--- src/rtl/updown_counter_pkg.sv ---
// Shared encodings for the up/down counter: boundary modes and FSM states.
package updown_counter_pkg;

  localparam logic [1:0] MODE_WRAP    = 2'b00;
  localparam logic [1:0] MODE_SAT     = 2'b01;
  localparam logic [1:0] MODE_ONESHOT = 2'b10;

  typedef enum logic {
    ST_RUN  = 1'b0,
    ST_DONE = 1'b1
  } state_e;

endpackage

--- src/rtl/updown_counter_next.sv ---
// Combinational next-count and boundary detection for one enabled step.
module updown_counter_next
  import updown_counter_pkg::*;
#(
  parameter int unsigned WIDTH = 4
) (
  input  logic [WIDTH-1:0] count,
  input  logic [WIDTH-1:0] max_val,
  input  logic             en,
  input  logic             up_dn,
  input  logic [1:0]       mode,
  output logic [WIDTH-1:0] next_count,
  output logic             boundary
);

  always_comb begin
    boundary   = en & (up_dn ? (count >= max_val) : (count == '0));
    next_count = count;
    if (en) begin
      if (!boundary) begin
        next_count = up_dn ? count + WIDTH'(1) : count - WIDTH'(1);
      end else if (mode == MODE_SAT || mode == MODE_ONESHOT) begin
        // Holding also pulls an out-of-range count back to the new limit.
        next_count = (count > max_val) ? max_val : count;
      end else begin
        // Wrap; the reserved mode encoding lands here too.
        next_count = up_dn ? '0 : max_val;
      end
    end
  end

endmodule

--- src/rtl/updown_counter.sv ---
// Up/down counter with programmable limit, load, and wrap/saturate/one-shot modes.
module updown_counter
  import updown_counter_pkg::*;
#(
  parameter int unsigned WIDTH     = 4,
  parameter int unsigned RESET_VAL = 0
) (
  input  logic             clk,
  input  logic             rst,
  input  logic             en,
  input  logic             up_dn,
  input  logic [1:0]       mode,
  input  logic             load,
  input  logic [WIDTH-1:0] load_val,
  input  logic [WIDTH-1:0] max_val,
  output logic [WIDTH-1:0] count,
  output logic             tc,
  output logic             done,
  output logic             at_zero,
  output logic             at_max
);

  localparam logic [WIDTH-1:0] RstCount = WIDTH'(RESET_VAL);

  state_e           state_q;
  logic             run_en;
  logic             boundary;
  logic [WIDTH-1:0] next_count;
  logic [WIDTH-1:0] load_clamped;

  // Once finished, a one-shot ignores en until load or reset.
  assign run_en       = en & (state_q == ST_RUN);
  assign load_clamped = (load_val > max_val) ? max_val : load_val;

  updown_counter_next #(
    .WIDTH (WIDTH)
  ) u_next (
    .count      (count),
    .max_val    (max_val),
    .en         (run_en),
    .up_dn      (up_dn),
    .mode       (mode),
    .next_count (next_count),
    .boundary   (boundary)
  );

  always_ff @(posedge clk or negedge rst) begin
    if (!rst) begin
      state_q <= ST_RUN;
      count   <= RstCount;
      tc      <= 1'b0;
      done    <= 1'b0;
    end else if (load) begin
      state_q <= ST_RUN;
      count   <= load_clamped;
      tc      <= 1'b0;
      done    <= 1'b0;
    end else begin
      count <= next_count;
      tc    <= boundary;
      if (boundary && mode == MODE_ONESHOT) begin
        state_q <= ST_DONE;
        done    <= 1'b1;
      end
    end
  end

  assign at_zero = (count == '0);
  assign at_max  = (count >= max_val);

endmodule

--- config.mk ---
export PLATFORM = ihp-sg13g2
export DESIGN_NAME = updown_counter
export DESIGN_NICKNAME = d
export VERILOG_FILES = /design/src/rtl/updown_counter_pkg.sv /design/src/rtl/updown_counter_next.sv /design/src/rtl/updown_counter.sv
export SDC_FILE = /design/constraint.sdc
export NUM_CORES = 1
export LEC_CHECK = 0
export BUFFER_PORTS_ARGS = -buffer_cell sg13g2_buf_4
export CELL_PAD_IN_SITES_DETAIL_PLACEMENT = 0
export CELL_PAD_IN_SITES_GLOBAL_PLACEMENT = 2
export CORE_MARGIN = 30
export CORE_UTILIZATION = 29
export CTS_CLUSTER_DIAMETER = 30
export DETAILED_ROUTE_END_ITERATION = 10
export PLACE_DENSITY = 0.78
export SLEW_MARGIN = 15
export SYNTH_ARGS = -nofsm -noshare
export SYNTH_HDL_FRONTEND = slang
export SYNTH_SLANG_ARGS = --single-unit
--- constraint.sdc ---
create_clock -name clk -period 1.4 [get_ports clk]
set_clock_uncertainty 0.2 [all_clocks]
set_input_delay 0.07 -clock clk [delete_from_list [all_inputs] [get_ports clk]]
set_output_delay 0.07 -clock clk [all_outputs]
set_load 0.005 [all_outputs]
==> flow_metrics.env <==
export IMPL_status="finished with violations"
export IMPL_violations="setup timing"
export IMPL_clkTransAtPathRegs_ps=50
export IMPL_ant_nets=0
export IMPL_grt_first_pass_wirelength_mm=5.695
export IMPL_pwr_share_comb_pct=49.9
export IMPL_well_tap_count=0
export IMPL_rows=17
export IMPL_clock_sink_count=6
export IMPL_dieArea_mm2=0.01642
export IMPL_cts_tree="done"
export IMPL_design_core_area_mm2=0.004349
export IMPL_start_util_pct=30.96
export IMPL_grt_max_degree=9
export IMPL_p_int_uw=512.3
export IMPL_min_period_ps=1472
export IMPL_timing_final_crit_share_pct=105.2
export IMPL_grt_pass1_vias=885
export IMPL_max_freq_mhz=679.3
export IMPL_ys_types=30
export IMPL_p_sw_uw=237.0
export IMPL_io_pins=23
export IMPL_yosysWarnings=1
export IMPL_cp_end_kind="register"
export IMPL_drv_fanout=0
export IMPL_final_layout_size_suffix_gt1_share_pct=27.39
export IMPL_setup_viol=4
export IMPL_antenna_found_initial=0
export IMPL_io_buffers=22
export IMPL_numCtsBuffers=3
export IMPL_crit_path_start_kind="register"
export IMPL_synth_flop_cell="dfrbpq_1"
export IMPL_fin_util_pct=44.68
export IMPL_die_height_um=128.1
export IMPL_p_seq_share_pct=37.3
export IMPL_yosysSeqAreaShare_pct=21.84
export IMPL_clockPowerShare_pct=12.8
export IMPL_crit_fanout=4
export IMPL_r2r_start="count[1]$_DFFE_PN0P_"
export IMPL_synth_fp_nets=118
export IMPL_netlist_instances=103
export IMPL_num_vias=904
export IMPL_ctsHtreeMaxLevel=1
export IMPL_p_leak_uw=0.1616
export IMPL_fp_dieW_um=128.1
export IMPL_p_total_uw=749.5
export IMPL_hp_start="up_dn"
export IMPL_drv_slew=0
export IMPL_grt_overflow=0
export IMPL_max_slew_worst_pin_slew_ps=258.1
export IMPL_drc=0
export IMPL_fin_ws_ps=-72.11
export IMPL_syn2layout_area_growth_pct=44.34
export IMPL_layout_nets=173
export IMPL_num_antenna_cells=0
export IMPL_clk_latency_ps=150
export IMPL_postSynthAreaPerCell_um2=13.07
export IMPL_worstHoldPathType="in -> reg"
export IMPL_critPathKind="reg -> reg"
export IMPL_synth_seq_cells=6
export IMPL_ir_worst_vdd_v=0.008101
export IMPL_worstSetupStartpoint="count[1]$_DFFE_PN0P_"
export IMPL_first_iter_violations=51
export IMPL_gp_congestion=0.4989
export IMPL_track_usage_pct=3.174
export IMPL_critPathRequiredTime_ps=1210
export IMPL_worstPathArrival_ps=1290
export IMPL_dp_hpwl_mm=3.133
export IMPL_slew_limit_headroom_pct=89.71
export IMPL_swShare_pct=31.62
export IMPL_viasPerCell=5.758
export IMPL_maxCapViolCount=0
export IMPL_firstDrtPassIters=4
export IMPL_wl_per_cell_um=24.09
export IMPL_cts_root_buf="buf_2"
export IMPL_syn_cell_area_mm2=0.001346
export IMPL_power_density_mw_per_mm2=385.7
export IMPL_rsz0062_at_grt="yes"
export IMPL_hold_viol=0
export IMPL_wirelength_mm=3.782
export IMPL_clockBufferDepth=2
## cell usage in the layout (no fill, tap or decap), types with 3 or more instances in the layout
cell           synthesis  routed
buf_1                  1      24
buf_4                  1      22
inv_1                  8       8
nor2b_1                8       8
o21ai_1                8       8
buf_2                  2       8
nor2_1                 6       6
nand3_1                6       6
mux2_1                 6       6
dlygate4sd3_1          0       6
nand2b_1               5       5
nor3_1                 6       4
xor2_1                 4       4
a22oi_1                4       4
nand2_1                4       4
a221oi_1               3       3
nor4_2                 2       3
a21oi_1                5       3
dfrbpq_1               6       3
dfrbpq_2               0       3
## layout make-up
cell class	instances	area, um2
inverter	9	50.80
fill	282	2406
timing repair buffer	56	629.6
clock buffer	4	34.47
sequential	6	299.4
multi-input combinational	82	929.0
## per-stage QoR
| stage | cells | setup TNS, ps | instance area, um2 | hold WS (ps) | setup WS [ps] |
|---|---|---|---|---|---|
| floorplan | 103 | -3.027 | 1348 | -32.99 | -3.027 |
| global placement | 141 | -107.9 | 1725 | 78.53 | -47.23 |
| detailed placement | 141 | -377.6 | 1725 | 71.88 | -96.92 |
| CTS | 154 | -157.9 | 1909 | 8.223 | -55.24 |
| global route | 157 | -712.0 | 1943 | 24.95 | -171.3 |
| finish | 157 | -225.2 | 1943 | 12.50 | -72.11 |
## power by group through the flow
| stage | sequential (uW) | combinational (uW) | clock [uW] |
|---|---|---|---|
| after floorplan | 279 | 222 | 0 |
| after global placement | 278 | 333 | 0 |
| after detailed placement | 281 | 336 | 0 |
| after CTS | 280 | 363 | 96.3 |
| after global routing | 281 | 411 | 107 |
| final | 279 | 374 | 96.0 |
## kinds of logic (layout without fill, tap and decap cells)
logic type / after synthesis / count (layout) / share of synthesized area [%]
compound gates: 21 / 21 / 16.16
xor+xnor: 5 / 5 / 5.391
flops: 6 / 6 / 21.84
simple gates: 50 / 50 / 36.66
mux: 6 / 6 / 8.087
buf+inv: 15 / 69 / 11.86
## per-layer routing
| layer | GRT usage [%] | wire length, um |
|---|---|---|
| Metal5 | 0 | 0 |
| Metal4 | 0 | 61 |
| Metal3 | 5.440 | 1772 |
| Metal2 | 7.467 | 1948 |
## what timing repair did
action / 4_1_cts / 5_1_grt
pin swaps: 10 / 3
endpoints found under the setup margin: 5 / 5
setup buffers: 3 / 3
hold buffers: 6 / 0
hold endpoints to repair: 10 / 0
resized for setup: 6 / 2
## critical path: stages, from the launching register on
cell and delay, ps:
dfrbpq_2 200, xor2_1 110, buf_1 90, nor3_2 100, nand3b_1 110, nand3_1 110
buf_1 90, nor2b_1 100, o21ai_1 70, a221oi_1 140
## final timing paths
check / slack (ps) / end / depth (start not counted)
setup / recovery: -70 / count[0]$_DFFE_PN0P_ / 9
hold / removal: 10 / count[1]$_DFFE_PN0P_ / 3
setup reg to reg: -70 / count[0]$_DFFE_PN0P_ / 9
hold reg to reg: 140 / state_q$_DFFE_PN0P_ / 2
max in group asynchronous: 680 / state_q$_DFFE_PN0P_ / 2
min in group asynchronous: 290 / count[0]$_DFFE_PN0P_ / 2
## flip-flops by register name (all words and copies together), names as in the netlist
name     flops
tc           1
count        4
state_q      1
## synth_stat cells (all sizes together) (2+ instances only)
library cell	instances	share of area (%)
nand2	4	2.2
nand3b	2	1.9
mux2	6	8.1
nor2b	8	5.4
buf	6	8.1
a22oi	4	3.2
nand3	6	4.0
xor2	4	4.3
inv	9	3.8
a21oi	5	3.4
nor2	6	3.2
dfrbpq	6	22
nand2b	7	5.5
and2	2	1.3
nor3	6	4.0
or2	2	1.3
nor4	5	5.7
o21ai	8	5.4
a221oi	3	3.2
Note: power is estimated with default switching activity, not from simulation.
